===== src/rtl/shared_net_arbiter_if.sv =====
// Signal bundle between the requesters and the shared-net arbiter.
//
// Requester side (master modport) drives:
//   req       [NREQ-1:0]   level request, bit i = requester i
//   din       [NREQ*W-1:0] requester data, slice i = din[i*W +: W]
// Arbiter side (slave modport) drives:
//   grant     [NREQ-1:0]   one-hot registered ownership, including turnaround
//   drv_en    [NREQ-1:0]   one-hot driver enable, equals grant only while owning
//   owner_id  [IDW-1:0]    index of the current grant, 0 when none
//   bus_data  [W-1:0]      din slice of the enabled owner, 0 when nobody drives
//   bus_valid              high iff any drv_en bit is high
//   preempt                one-cycle pulse when an owner is forcibly revoked
interface shared_net_arbiter_if #(
  parameter int unsigned NREQ = 4,
  parameter int unsigned W    = 12
) ();

  localparam int unsigned IDW = (NREQ > 1) ? $clog2(NREQ) : 1;

  logic [NREQ-1:0]   req;
  logic [NREQ*W-1:0] din;
  logic [NREQ-1:0]   grant;
  logic [NREQ-1:0]   drv_en;
  logic [IDW-1:0]    owner_id;
  logic [W-1:0]      bus_data;
  logic              bus_valid;
  logic              preempt;

  modport master (
    output req,
    output din,
    input  grant,
    input  drv_en,
    input  owner_id,
    input  bus_data,
    input  bus_valid,
    input  preempt
  );

  modport slave (
    input  req,
    input  din,
    output grant,
    output drv_en,
    output owner_id,
    output bus_data,
    output bus_valid,
    output preempt
  );

endinterface


===== src/rtl/shared_net_arbiter.sv =====
// Round-robin owner arbiter for one shared, multi-driven W-bit net.
//
// At most one requester drives the net at a time. Every ownership change
// passes through TURN cycles with all drivers off (at least one cycle of
// drv_en=0 even when TURN=0), so two drivers never fight on the net. An
// owner that reaches MAXHOLD consecutive owning cycles while somebody else
// is waiting is revoked and preempt pulses for one cycle.
//
// Ports:
//   clk   rising-edge clock
//   rst   synchronous, active-high reset
//   bus   shared_net_arbiter_if.slave: req/din in; grant, drv_en, owner_id,
//         preempt (registered) and bus_data/bus_valid (mux on registered
//         drv_en) out
module shared_net_arbiter #(
  parameter int unsigned NREQ    = 4,
  parameter int unsigned W       = 12,
  parameter int unsigned TURN    = 1,
  parameter int unsigned MAXHOLD = 16
) (
  input logic                 clk,
  input logic                 rst,
  shared_net_arbiter_if.slave bus
);

  localparam int unsigned IdW   = (NREQ > 1) ? $clog2(NREQ) : 1;
  localparam int unsigned HoldW = $clog2(MAXHOLD);
  localparam logic [HoldW-1:0] HoldLast = HoldW'(MAXHOLD - 1);
  localparam logic [2:0]       TurnLast = (TURN > 0) ? 3'(TURN - 1) : 3'd0;
  localparam logic [IdW-1:0]   PtrRst   = IdW'(NREQ - 1);

  typedef enum logic [1:0] {
    StIdle,
    StTurn,
    StOwn
  } state_e;

  state_e            state_q, state_d;
  logic [NREQ-1:0]   grant_q, grant_d;
  logic [NREQ-1:0]   drv_en_q, drv_en_d;
  logic [IdW-1:0]    owner_id_q, owner_id_d;
  logic [IdW-1:0]    rr_ptr_q, rr_ptr_d;
  logic              preempt_q, preempt_d;
  logic [HoldW-1:0]  hold_cnt_q, hold_cnt_d;
  logic [2:0]        turn_cnt_q, turn_cnt_d;

  logic [NREQ-1:0]   cand;
  logic              any_cand;
  logic              owner_req;
  logic              pick_found;
  logic [IdW-1:0]    pick_idx;
  logic [NREQ-1:0]   pick_onehot;
  int unsigned       scan;
  logic [W-1:0]      bus_data_c;

  // Masking with the current grant excludes the owner from its own
  // preemption pick; on release the owner's req is already 0 and in
  // IDLE/TURN the mask is either empty or irrelevant, so one pick serves all.
  assign cand      = bus.req & ~grant_q;
  assign any_cand  = |cand;
  assign owner_req = |(bus.req & grant_q);

  // Round-robin search starting just above rr_ptr, wrapping at NREQ.
  always_comb begin
    pick_found = 1'b0;
    pick_idx   = '0;
    scan       = 0;
    for (int unsigned k = 1; k <= NREQ; k++) begin
      scan = 32'(rr_ptr_q) + k;
      if (scan >= NREQ) begin
        scan = scan - NREQ;
      end
      if (!pick_found && cand[scan[IdW-1:0]]) begin
        pick_found = 1'b1;
        pick_idx   = scan[IdW-1:0];
      end
    end
  end

  assign pick_onehot = NREQ'(1) << pick_idx;

  always_comb begin
    state_d    = state_q;
    grant_d    = grant_q;
    drv_en_d   = drv_en_q;
    owner_id_d = owner_id_q;
    rr_ptr_d   = rr_ptr_q;
    preempt_d  = 1'b0;
    hold_cnt_d = hold_cnt_q;
    turn_cnt_d = turn_cnt_q;

    unique case (state_q)
      StIdle: begin
        drv_en_d = '0;
        if (any_cand) begin
          grant_d    = pick_onehot;
          owner_id_d = pick_idx;
          rr_ptr_d   = pick_idx;
          hold_cnt_d = '0;
          turn_cnt_d = '0;
          if (TURN == 0) begin
            // Nobody was driving, so no gap is needed from idle.
            state_d  = StOwn;
            drv_en_d = pick_onehot;
          end else begin
            state_d = StTurn;
          end
        end
      end

      StTurn: begin
        drv_en_d = '0;
        if (!owner_req) begin
          // Grantee lost interest before ever driving: quietly drop it.
          state_d    = StIdle;
          grant_d    = '0;
          owner_id_d = '0;
          turn_cnt_d = '0;
        end else if (turn_cnt_q == TurnLast) begin
          state_d    = StOwn;
          drv_en_d   = grant_q;
          hold_cnt_d = '0;
          turn_cnt_d = '0;
        end else begin
          turn_cnt_d = turn_cnt_q + 3'd1;
        end
      end

      StOwn: begin
        // Release takes priority over the hold limit, so a voluntary drop
        // on the limit cycle never shows up as a preemption.
        if (!owner_req || (hold_cnt_q == HoldLast && any_cand)) begin
          preempt_d  = owner_req;
          drv_en_d   = '0;
          hold_cnt_d = '0;
          turn_cnt_d = '0;
          if (any_cand) begin
            grant_d    = pick_onehot;
            owner_id_d = pick_idx;
            rr_ptr_d   = pick_idx;
            // With TURN=0 the new owner enters OWN with drv_en still 0 for
            // one cycle, keeping a break-before-make gap on every handover.
            state_d    = (TURN == 0) ? StOwn : StTurn;
          end else begin
            state_d    = StIdle;
            grant_d    = '0;
            owner_id_d = '0;
          end
        end else begin
          drv_en_d = grant_q;
          if (hold_cnt_q != HoldLast) begin
            hold_cnt_d = hold_cnt_q + HoldW'(1);
          end
        end
      end

      default: begin
        state_d    = StIdle;
        grant_d    = '0;
        drv_en_d   = '0;
        owner_id_d = '0;
      end
    endcase
  end

  always_ff @(posedge clk) begin
    if (rst) begin
      state_q    <= StIdle;
      grant_q    <= '0;
      drv_en_q   <= '0;
      owner_id_q <= '0;
      rr_ptr_q   <= PtrRst;
      preempt_q  <= 1'b0;
      hold_cnt_q <= '0;
      turn_cnt_q <= '0;
    end else begin
      state_q    <= state_d;
      grant_q    <= grant_d;
      drv_en_q   <= drv_en_d;
      owner_id_q <= owner_id_d;
      rr_ptr_q   <= rr_ptr_d;
      preempt_q  <= preempt_d;
      hold_cnt_q <= hold_cnt_d;
      turn_cnt_q <= turn_cnt_d;
    end
  end

  // AND-OR mux on the registered one-hot enable models the resolved net.
  always_comb begin
    bus_data_c = '0;
    for (int i = 0; i < NREQ; i++) begin
      if (drv_en_q[i]) begin
        bus_data_c = bus_data_c | bus.din[i*W +: W];
      end
    end
  end

  assign bus.grant     = grant_q;
  assign bus.drv_en    = drv_en_q;
  assign bus.owner_id  = owner_id_q;
  assign bus.preempt   = preempt_q;
  assign bus.bus_data  = bus_data_c;
  assign bus.bus_valid = |drv_en_q;

endmodule


===== src/flat_wrapper.sv =====
// flat-port wrapper written by rule: the top's interface ports become plain ports
module shared_net_arbiter_flat 
#(
  parameter int unsigned NREQ    = 4,
  parameter int unsigned W       = 12,
  parameter int unsigned TURN    = 1,
  parameter int unsigned MAXHOLD = 16
)
  (clk, rst, bus_req, bus_din, bus_grant, bus_drv_en, bus_owner_id, bus_bus_data, bus_bus_valid, bus_preempt);
  shared_net_arbiter_if #(.NREQ(NREQ), .W(W)) bus_i ();
  input logic clk;
  input logic rst;
  input wire logic [$bits(bus_i.req)-1:0] bus_req;
  input wire logic [$bits(bus_i.din)-1:0] bus_din;
  output wire logic [$bits(bus_i.grant)-1:0] bus_grant;
  output wire logic [$bits(bus_i.drv_en)-1:0] bus_drv_en;
  output wire logic [$bits(bus_i.owner_id)-1:0] bus_owner_id;
  output wire logic [$bits(bus_i.bus_data)-1:0] bus_bus_data;
  output wire logic [$bits(bus_i.bus_valid)-1:0] bus_bus_valid;
  output wire logic [$bits(bus_i.preempt)-1:0] bus_preempt;
  assign bus_i.req = bus_req;
  assign bus_i.din = bus_din;
  assign bus_grant = bus_i.grant;
  assign bus_drv_en = bus_i.drv_en;
  assign bus_owner_id = bus_i.owner_id;
  assign bus_bus_data = bus_i.bus_data;
  assign bus_bus_valid = bus_i.bus_valid;
  assign bus_preempt = bus_i.preempt;
  shared_net_arbiter #(.NREQ(NREQ), .W(W), .TURN(TURN), .MAXHOLD(MAXHOLD)) u_core (.clk(clk), .rst(rst), .bus(bus_i));
endmodule

===== config.mk =====
export PLATFORM = asap7
export DESIGN_NAME = shared_net_arbiter_flat
export DESIGN_NICKNAME = d
export VERILOG_FILES = /design/src/rtl/shared_net_arbiter_if.sv /design/src/rtl/shared_net_arbiter.sv /design/src/flat_wrapper.sv
export SDC_FILE = /design/constraint.sdc
export NUM_CORES = 1
export LEC_CHECK = 0
export ABC_AREA = 1
export BUFFER_PORTS_ARGS = -buffer_cell BUFx2_ASAP7_75t_R
export CORE_UTILIZATION = 50
export CORNER = BC
export CTS_BUF_LIST = BUFx8_ASAP7_75t_R
export CTS_CLUSTER_SIZE = 28
export DETAILED_ROUTE_END_ITERATION = 6
export GPL_TIMING_DRIVEN = 0
export PLACE_DENSITY = 0.79
export SYNTH_ARGS = -nofsm -noshare
export SYNTH_HDL_FRONTEND = slang
export SYNTH_SLANG_ARGS = --single-unit
export TNS_END_PERCENT = 30

===== constraint.sdc =====
# times in ps, capacitances in fF
create_clock -name clk -period 580 [get_ports clk]
set_clock_uncertainty 20 [all_clocks]
set_input_delay 0 -clock clk [delete_from_list [all_inputs] [get_ports clk]]
set_output_delay 0 -clock clk [all_outputs]
set_load 1 [all_outputs]

==> flow_summary.toml, run 1 <==
[grt]
grt_pass1_wl_um = 998
grt_max_degree = 13
grt_overflow = 0
grt_pass1_vias = 2287
track_usage_pct = 8.48

[route]
vias_per_cell = 6.27
drc = 0
ant_nets = 0
drt_iter0_drc = 54
drt_wl_total_um = 636
num_vias = 2381
firstDrtPassIters = 6
avgRoutedWirePerCell_um = 1.67

[setup_path]
crit_path_end = "u_core.rr_ptr_q[1]$_SDFFE_PP1P_"
cp.required_ps = 588
r2r_setup_slack_ps = 342
worst_r2r_path_depth = 11
critical_path_buf_inv_count = 3
cpPeakStageDelay_ps = 48
end_kind = "register"
crit_top_cell = "NAND2x1"
path_cells = "NOR2x1 -> AND2x2 -> NAND2x1 -> NOR2x2 -> NOR2x2 -> INVx1 -> NAND2x1 -> AOI21x1 -> BUFx2 -> NAND2x1 -> BUFx2"
cp_max_fo = 5
worstReg2RegStart = "u_core.hold_cnt_q[0]$_SDFFE_PP0P_"
cp_data_arrival_time_ps = 246
crit_cells = 11
critical_path.slowest_cell = "DFFHQNx1"
path_class = "register to register"
worstSetupStartpoint = "u_core.hold_cnt_q[0]$_SDFFE_PP0P_"
worstSetupStartpointType = "register"
critPathTopFamily = "simple AND/OR/NAND/NOR gates"
r2r_end = "u_core.rr_ptr_q[1]$_SDFFE_PP1P_"

[clock_tree]
clock_path_buffers = 2
cts_buffers = 3
cts.clk_slew.worst_paths_ps = 13
cts.sinks = 22
clk_latency_ps = 35
h-tree-depth = 1
cts-root-buf = "BUFx8"
cts-resized-gates = 0
cts_tree = "done"

[place]
placed_cells = 371
hpwl_um = 533
place_ws_ps = 358
io_buffer_count = 76
routabilityCongestion = 0.531

[logic_synthesis]
yosys.cell_types.count = 29
syn_nets = 295
synthesis.instances = 241
syn-cell-area_um2 = 29.0
yosysWarnings = 1
ys_ff_latch = 22
syn_area_per_cell_um2 = 0.120
seq_area_frac_synth_pct = 22.1

[status]
status = "finished clean"

[power_and_ir_drop]
irDropWorstVdd_v = 0.00265
p_per_area_mw_per_mm2 = 10800
p_leak_nw = 23.2

[sta]
postLayoutSetupSlackWorst_ps = 342
period_needed_ps = 238
maxSlewHeadroom_pct = 84.3
finalSetupTns_ps = 0
finalSetupViolCount = 0
drv_slew = 0
finalCritPeriodShare_pct = 41.0
hold_violations = 0
tightest_slew_ps = 50.2
rsz0062_at_grt = "no"
fmax_mhz = 4200

[layout]
multi_input_area_um2 = 19.5
final_nets = 381
final_cell_count_no_fill = 380
drive_gt1_share_pct = 38.3
diodes = 0
final-seq-area_um2 = 6.42
final_core_utilization_pct = 67.4
synthToLayoutAreaGrowth_pct = 28.2
num-fill-cells = 309

[floorplan]
start_util_pct = 52.6
die_area_um2 = 92.4
rows = 27
die_y_um = 9.61
die_w_um = 9.61
core_area_um2 = 55.1
ios = 78

[flow_run]
drv_cap = 0

[hold_path]
hold_depth = 6
hp-class = "input pin to register"
[routing by layer]
layer  vias to the layer above  track usage [%]  wire, um
M4                          45             3.06        77
M1                         973                -         -
M2                        1212             18.1       230
M5                           0             3.33        44
M7                           -                0         0
M3                         151             16.8       283
M6                           0                0         0
[worst reg2reg max path: stages, from the launching register on]
cell and delay, ps:
DFFHQNx1 48, NOR2x1 16, AND2x2 21, NAND2x1 16, NOR2x2 15, NOR2x2 15, INVx1 15, NAND2x1 19
AOI21x1 9, BUFx2 16, NAND2x1 8, BUFx2 14
[what timing repair did]
action,in CTS,in global routing
hold buffers,5,0
endpoints found under the hold margin,22,0
setup buffers,0,0
[cells in the mapped netlist, drive strengths merged]
master	n	area [um^2]
INV	37	1.66
NAND3	4	0.773
OR4	3	0.306
AND3	2	0.175
NOR2	28	2.97
OAI22	2	0.292
OA21	1	0.102
OAI21	21	2.45
AO21	3	0.262
DFFHQN	22	6.42
AO221	12	1.75
AND2	3	0.262
XNOR2	1	0.160
XOR2	5	0.802
AOI21	27	3.15
AO22	12	1.57
BUF	13	1.43
NAND2	42	3.97
AOI22	1	0.146
NOR3	2	0.321
[kinds of logic (layout without fill, tap and decap cells)]
family / after synthesis / count (layout) / synth area share, %
buffers and inverters: 50 / 135 / 10.7
AOI/OAI and AO/OA: 79 / 79 / 33.6
DFF: 22 / 22 / 22.1
and+or+nand+nor: 84 / 84 / 30.3
xor gates and xnor gates: 6 / 6 / 3.32
[worst min path at each step]
stage | from | endpoint | slack (ps)
6_report | bus_req[0] | u_core.turn_cnt_q[1]$_SDFFE_PP0P_ | 1
5_1_grt | bus_req[0] | u_core.turn_cnt_q[1]$_SDFFE_PP0P_ | 4
4_1_cts | bus_req[2] | u_core.turn_cnt_q[1]$_SDFFE_PP0P_ | 1
3_5_place_dp | rst | u_core.rr_ptr_q[1]$_SDFFE_PP1P_ | 2
3_3_place_gp | rst | u_core.rr_ptr_q[1]$_SDFFE_PP1P_ | 2
2_1_floorplan | bus_din[0] | bus_bus_data[0] | -4
[cell type report]
class	count	area share [%]
plain buffers	13	3.85
clock buffers	4	1.88
inverters	37	4.47
multi-input cells	169	52.4
flip-flops and latches	22	17.3
well taps	54	4.24
repair buffers	81	15.9
[registers in the layout, summed over array words and instances (netlist names)]
name                 flops
u_core.bus.owner_id      2
u_core.hold_cnt_q        4
u_core.rr_ptr_q          2
u_core.state_q           2
u_core.turn_cnt_q        3
u_core.bus.grant         4
u_core.bus.preempt       1
u_core.bus.drv_en        4
[where the power goes]
group | internal [mW] | switching (mW) | total, mW
Sequential | 0.0726 | 0.00372 | 0.0764
Clock | 0.0312 | 0.0187 | 0.0499
Combinational | 0.0984 | 0.175 | 0.273
[through the flow]
step | power, mW | cell area [um^2] | hold WS, ps
6_report | 0.400 | 37.1 | 1.03
5_1_grt | 0.413 | 37.1 | 3.65
3_5_place_dp | 0.349 | 36.1 | 2.29
2_1_floorplan | 0.316 | 29.0 | -4.03
3_3_place_gp | 0.346 | 36.1 | 1.56
4_1_cts | 0.401 | 37.1 | 1.18
[cells in the final DEF (no fill, tap or decap)]
cell / count
BUFx2: 87
NAND2x2: 5
INVx3: 1
NOR2x1: 19
NOR3x1: 2
OR4x1: 3
NAND3x1: 3
AO21x1: 3
OA21x2: 1
BUFx6f: 3
AND2x2: 3
AND3x1: 2
OAI21x1: 21
AO221x1: 12
INVx1: 35
OAI22x1: 2
INVx2: 1
NOR2x2: 9
DFFHQNx1: 22
XNOR2x2: 1
BUFx4f: 1
AOI22x1: 1
BUFx12f: 1
AO22x1: 12
XOR2x2: 5
BUFx3: 2
BUFx8: 4
AOI21x1: 27
NAND3x2: 1
NAND2x1: 37
No activity file was read; power rests on OpenSTA's default activity.
==> run 2, diff against run 1 <==
Clock period 580 ps to 220 ps, I/O delays scaled along.
==> flow_summary.toml, run 2 (synthesized netlist as in run 1, its figures left out) <==
[setup_path]
critical_path_buf_inv_count = 4
cp_max_fo = 6
cpPeakStageDelay_ps = 40
critical_path.slowest_cell = "DFFHQNx1"
worstSetupStartpointType = "register"
worstReg2RegStart = "u_core.rr_ptr_q[0]$_SDFFE_PP1P_"
r2r_end = "u_core.bus.grant[2]$_SDFFE_PP0P_"
path_class = "register to register"
end_kind = "register"
cp.required_ps = 227
crit_top_cell = "OAI21x1"
critPathTopFamily = "buffers and inverters"
crit_cells = 11
r2r_setup_slack_ps = 5
path_cells = "BUFx6f -> BUFx4 -> BUFx3 -> NAND2x1 -> AOI21x1 -> NOR2x1 -> NOR2x1 -> OAI21x1 -> INVx1 -> OAI21x1 -> OAI21x1"
cp_data_arrival_time_ps = 222
worst_r2r_path_depth = 11

[route]
firstDrtPassIters = 4
drt_wl_total_um = 671
vias_per_cell = 6.24
avgRoutedWirePerCell_um = 1.68
num_vias = 2489
drc = 0
drt_iter0_drc = 57
ant_nets = 0

[layout]
mostFrequentLayoutCells = "85 x BUFx2, 32 x INVx1, 31 x NAND2x1"
final_core_utilization_pct = 72.0
synthToLayoutAreaGrowth_pct = 36.9
drive_gt1_share_pct = 44.6
final_cell_count_no_fill = 399
final_common_cell = "BUFx2"
final_area_um2 = 39.7
final_nets = 400
diodes = 0

[hold_path]
hold_depth = 6
hold_end = "u_core.rr_ptr_q[1]$_SDFFE_PP1P_"
hp-class = "input pin to register"
min_from = "rst"

[place]
place_area_um2 = 36.1
hpwl_um = 533
io_buffer_count = 76
placed_cells = 371
routabilityCongestion = 0.531

[floorplan]
start_util_pct = 52.6
die_area_um2 = 92.4
die_w_um = 9.61
core_area_um2 = 55.1
ios = 78
rows = 27
die_y_um = 9.61

[clock_tree]
cts_buffers = 3
cts.sinks = 22
cts_tree = "done"
cts-root-buf = "BUFx8"
clock_path_buffers = 2
cts.clk_slew.worst_paths_ps = 13
h-tree-depth = 1
clk_latency_ps = 35

[status]
status = "finished clean"

[grt]
grt_pass1_wl_um = 997
track_usage_pct = 8.47
grt_max_degree = 13
grt_pass1_vias = 2289
grt_overflow = 0

[sta]
hold_violations = 0
fmax_mhz = 4650
finalCritPeriodShare_pct = 97.8
rsz0062_at_grt = "yes"
tightest_slew_ps = 50.1
period_needed_ps = 215
finalSetupViolCount = 0
drv_slew = 0
maxSlewHeadroom_pct = 84.3

[power_and_ir_drop]
p_leak_nw = 26.5
p_per_area_mw_per_mm2 = 29400
irDropWorstVdd_v = 0.00761

[flow_run]
drv_cap = 0
==> run 2: tightest hold or removal path, cell delays in order <==
cell and delay (ps):
BUFx2 10, BUFx2 12, BUFx2 12, BUFx2 18, AOI21x1 8, NAND2x1 6
==> run 2: final cells by class <==
class	instances	area [um^2]
Inverter	37	1.71
Tap cell	54	1.57
Clock buffer	4	0.700
Timing Repair Buffer	100	7.79
Sequential cell	22	6.42
Multi-Input combinational cell	169	19.9
Fill cell	299	15.4
Buffer	13	1.55
==> run 2: layer usage <==
metal,part of all wire (%),wire length [um],track usage [%]
M2,36,241,18.0
M3,46,307,16.8
M7,0,0,0
M6,0,0,0
M4,12,78,3.06
M5,6.6,44,3.33
==> run 2: through the flow <==
step / total power, mW / setup WS, ps / TNS [ps] / hold WS, ps
2_1_floorplan: 0.834 / 7.75 / 0 / -4.03
3_3_place_gp: 0.913 / -0.944 / -2.67 / 1.56
3_5_place_dp: 0.921 / -1.60 / -6.51 / 2.29
4_1_cts: 1.05 / 0.654 / 0 / 0.215
5_1_grt: 1.20 / -0.921 / -1.92 / 1.06
6_report: 1.17 / 4.76 / 0 / 0.364
==> run 2: repair_timing <==
action / 4_1_cts / 5_1_grt
resized for setup: 0 / 12
hold endpoints to repair: 22 / 0
gates cloned: 0 / 1
hold buffers: 3 / 0
setup buffers: 1 / 19
pin swaps: 1 / 18
endpoints found under the setup margin: 4 / 12
==> run 2: how the worst max path moves through the flow <==
stage,startpoint,endpoint,slack (ps)
global placement,u_core.hold_cnt_q[0]$_SDFFE_PP0P_,u_core.bus.grant[0]$_SDFFE_PP0P_,-0.9
CTS,u_core.bus.grant[2]$_SDFFE_PP0P_,u_core.bus.owner_id[0]$_SDFFE_PP0P_,0.7
finish,u_core.rr_ptr_q[0]$_SDFFE_PP1P_,u_core.bus.grant[2]$_SDFFE_PP0P_,5
global route,u_core.rr_ptr_q[0]$_SDFFE_PP1P_,u_core.bus.grant[2]$_SDFFE_PP0P_,-0.9
floorplan,u_core.hold_cnt_q[0]$_SDFFE_PP0P_,u_core.bus.grant[0]$_SDFFE_PP0P_,8
detailed placement,u_core.hold_cnt_q[0]$_SDFFE_PP0P_,u_core.bus.grant[2]$_SDFFE_PP0P_,-2
==> run 2: power by group <==
group          internal, mW  switching [mW]
Sequential            0.191          0.0108
Combinational         0.329           0.503
Clock                0.0823          0.0499
Total                 0.603           0.563
==> run 3, diff against run 2 <==
Settings changed: ABC_AREA 1 to default, CORE_UTILIZATION 50 to 49, PLACE_DENSITY 0.79 to 0.82.
==> flow_summary.toml, run 3 <==
[power_and_ir_drop]
p_per_area_mw_per_mm2 = 14100
irDropWorstVdd_v = 0.00336
p_leak_nw = 20.6

[grt]
grt_use_m2_pct = 22.8
grt_pass1_wl_um = 894
grt_overflow = 0
busiest_layer = "M2"
grt_pass1_vias = 1862
grt_use_m4_pct = 2.80
track_usage_pct = 9.24
grt_max_degree = 13
grt_use_m3_pct = 16.9

[layout]
final_common_cell = "BUFx2"
synthToLayoutAreaGrowth_pct = 46.1
num-fill-cells = 222
diodes = 0
final_cell_count_no_fill = 321
drive_gt1_share_pct = 54.6
final_nets = 328
mostFrequentLayoutCells = "92 x BUFx2, 22 x INVx1, 19 x DFFHQNx1"

[clock_tree]
cts-root-buf = "BUFx8"
cts_buffers = 3
cts.sinks = 22
cts_tree = "done"
clk_latency_ps = 34
clock_path_buffers = 2
h-tree-depth = 1
cts.clk_slew.worst_paths_ps = 12

[logic_synthesis]
yosys.cell_types.count = 28
yosysTopAreaCell = "DFFHQNx1"
synthesis.instances = 167
yosys-top-cells-area = "DFFHQNx1 30%, AO22x1 9.9%, AO221x1 9.7%, AO21x1 5.8%, OA21x2 4.8%"
synth_top_area_share_pct = 30.3
synth-main-ff-cell = "DFFHQNx1"
syn_area_per_cell_um2 = 0.127
yosysMostFrequentCell = "DFFHQNx1"
syn_nets = 221
seq_area_frac_synth_pct = 30.3
synth_common_cells = "22 x DFFHQNx1, 21 x INVx1, 16 x AO22x1, 14 x AO21x1, 14 x AO221x1"
synthArstFlopShare_pct = 0
ys_ff_latch = 22
syn-cell-area_um2 = 21.1
yosysWarnings = 1

[sta]
maxSlewHeadroom_pct = 82.7
hold_violations = 0
fmax_mhz = 4550
finalSetupViolCount = 0
period_needed_ps = 220
rsz0062_at_grt = "yes"
drv_slew = 0
postLayoutSetupSlackWorst_ps = 0.443
finalCritPeriodShare_pct = 99.8
tightest_slew_ps = 55.2

[setup_path]
cp_max_fo = 5
worstSetupStartpointType = "register"
cp_data_arrival_time_ps = 227
r2r_setup_slack_ps = 0.4
path_class = "register to register"
cp.required_ps = 227
worstReg2RegStart = "u_core.hold_cnt_q[3]$_SDFFE_PP0P_"
r2r_end = "u_core.bus.drv_en[1]$_SDFF_PP0_"
worst_r2r_path_depth = 7
end_kind = "register"

[route]
num_vias = 2072
drt_wl_total_um = 546
ant_nets = 0
wl_m4_um = 71
wl_m3_um = 228
vias_per_cell = 6.45
avgRoutedWirePerCell_um = 1.70
wl_m2_um = 232
drt_iter0_drc = 63
firstDrtPassIters = 4
drc = 0

[hold_path]
min_from = "bus_req[1]"
hp-class = "input pin to register"
hold_depth = 4
hold_end = "u_core.rr_ptr_q[0]$_SDFFE_PP1P_"

[floorplan]
rows = 24
start_util_pct = 49.9
core_area_um2 = 42.3
die_area_um2 = 73.4
die_y_um = 8.57
ios = 78
die_w_um = 8.57

[place]
placed_cells = 292
io_buffer_count = 77
hpwl_um = 425
place_ws_ps = -11.9
routabilityCongestion = 0.557

[status]
status = "finished clean"

[flow_run]
drv_cap = 0
run 3: cell count changes in the layout (fill, tap and decap cells not counted), sizes merged, moves of 6 or more:
cell and change:
NOR2 -19, AO21 +11, OR2 +6, AOI21 -22, OA21 +9, INV -10, NAND2 -37, OAI21 -19
run 3: worst max-delay path by stage:
stage	cells after the start	end	from	slack [ps]
detailed placement	7	u_core.bus.drv_en[0]$_SDFF_PP0_	u_core.hold_cnt_q[0]$_SDFFE_PP0P_	-12
global route	7	u_core.bus.drv_en[1]$_SDFF_PP0_	u_core.hold_cnt_q[3]$_SDFFE_PP0P_	-2
floorplan	7	u_core.bus.drv_en[0]$_SDFF_PP0_	u_core.hold_cnt_q[0]$_SDFFE_PP0P_	-0.9
global placement	7	u_core.bus.drv_en[2]$_SDFF_PP0_	u_core.hold_cnt_q[0]$_SDFFE_PP0P_	-12
finish	7	u_core.bus.drv_en[1]$_SDFF_PP0_	u_core.hold_cnt_q[3]$_SDFFE_PP0P_	0.4
CTS	7	u_core.bus.drv_en[1]$_SDFF_PP0_	u_core.hold_cnt_q[3]$_SDFFE_PP0P_	1
run 3: power breakdown:
part | leakage, nW | internal (mW) | total (mW) | switching [mW]
combinational | 16.4 | 0.0787 | 0.145 | 0.0665
sequential | 3.69 | 0.169 | 0.179 | 0.0103
clock | 0.473 | 0.0630 | 0.111 | 0.0475
run 3: cells by family after synthesis:
group | after synthesis | share of synthesized area (%)
simple gates | 38 | 17.9
buf+inv | 34 | 9.31
compound gates | 73 | 42.4
flops | 22 | 30.3
run 3: layer usage:
layer  up-vias  share of wire, %
M3         155                42
M1         833                 -
M5           0               2.6
M6           0                 0
M4          26                13
M2        1058                42
M7           -                 0
run 3: layout make-up:
cell class	instances	area, um^2	area share, %
Clock buffer	3	0.525	1.70
Multi-Input combinational cell	111	12.8	41.3
Inverter	26	1.24	4.01
Sequential cell	22	6.46	20.9
Clock inverter	1	0.0437	0.142
Buffer	8	0.729	2.36
Tap cell	48	1.40	4.53
Timing Repair Buffer	102	7.73	25.0
run 3: critical path: stages, from the launching register on:
cell,delay (ps)
DFFHQNx1,41
OR4x1,34
INVx1,13
AOI221x1,29
OR3x1,26
AO221x1,22
BUFx6f,18
NOR2x2,8
run 3: timing repair:
item                                   CTS  global route
endpoints found under the hold margin   17             0
setup buffers                           13             3
pin swaps                                7             5
setup endpoints to repair                8            10
cloned                                   0             0
gates resized for setup                  0             1
hold buffers                             9             0
run 3: through the flow:
stage	TNS [ps]	power [mW]	hold WS (ps)	util, %	cell area [um^2]
6_report	0	0.435	7.90	73.0	30.9
3_3_place_gp	-81.1	0.308	7.26	66.6	28.2
2_1_floorplan	-3.45	0.269	-8.38	-	21.2
5_1_grt	-8.93	0.446	8.79	73.0	30.9
4_1_cts	0	0.432	7.66	72.3	30.6
3_5_place_dp	-82.4	0.309	7.89	66.6	28.2
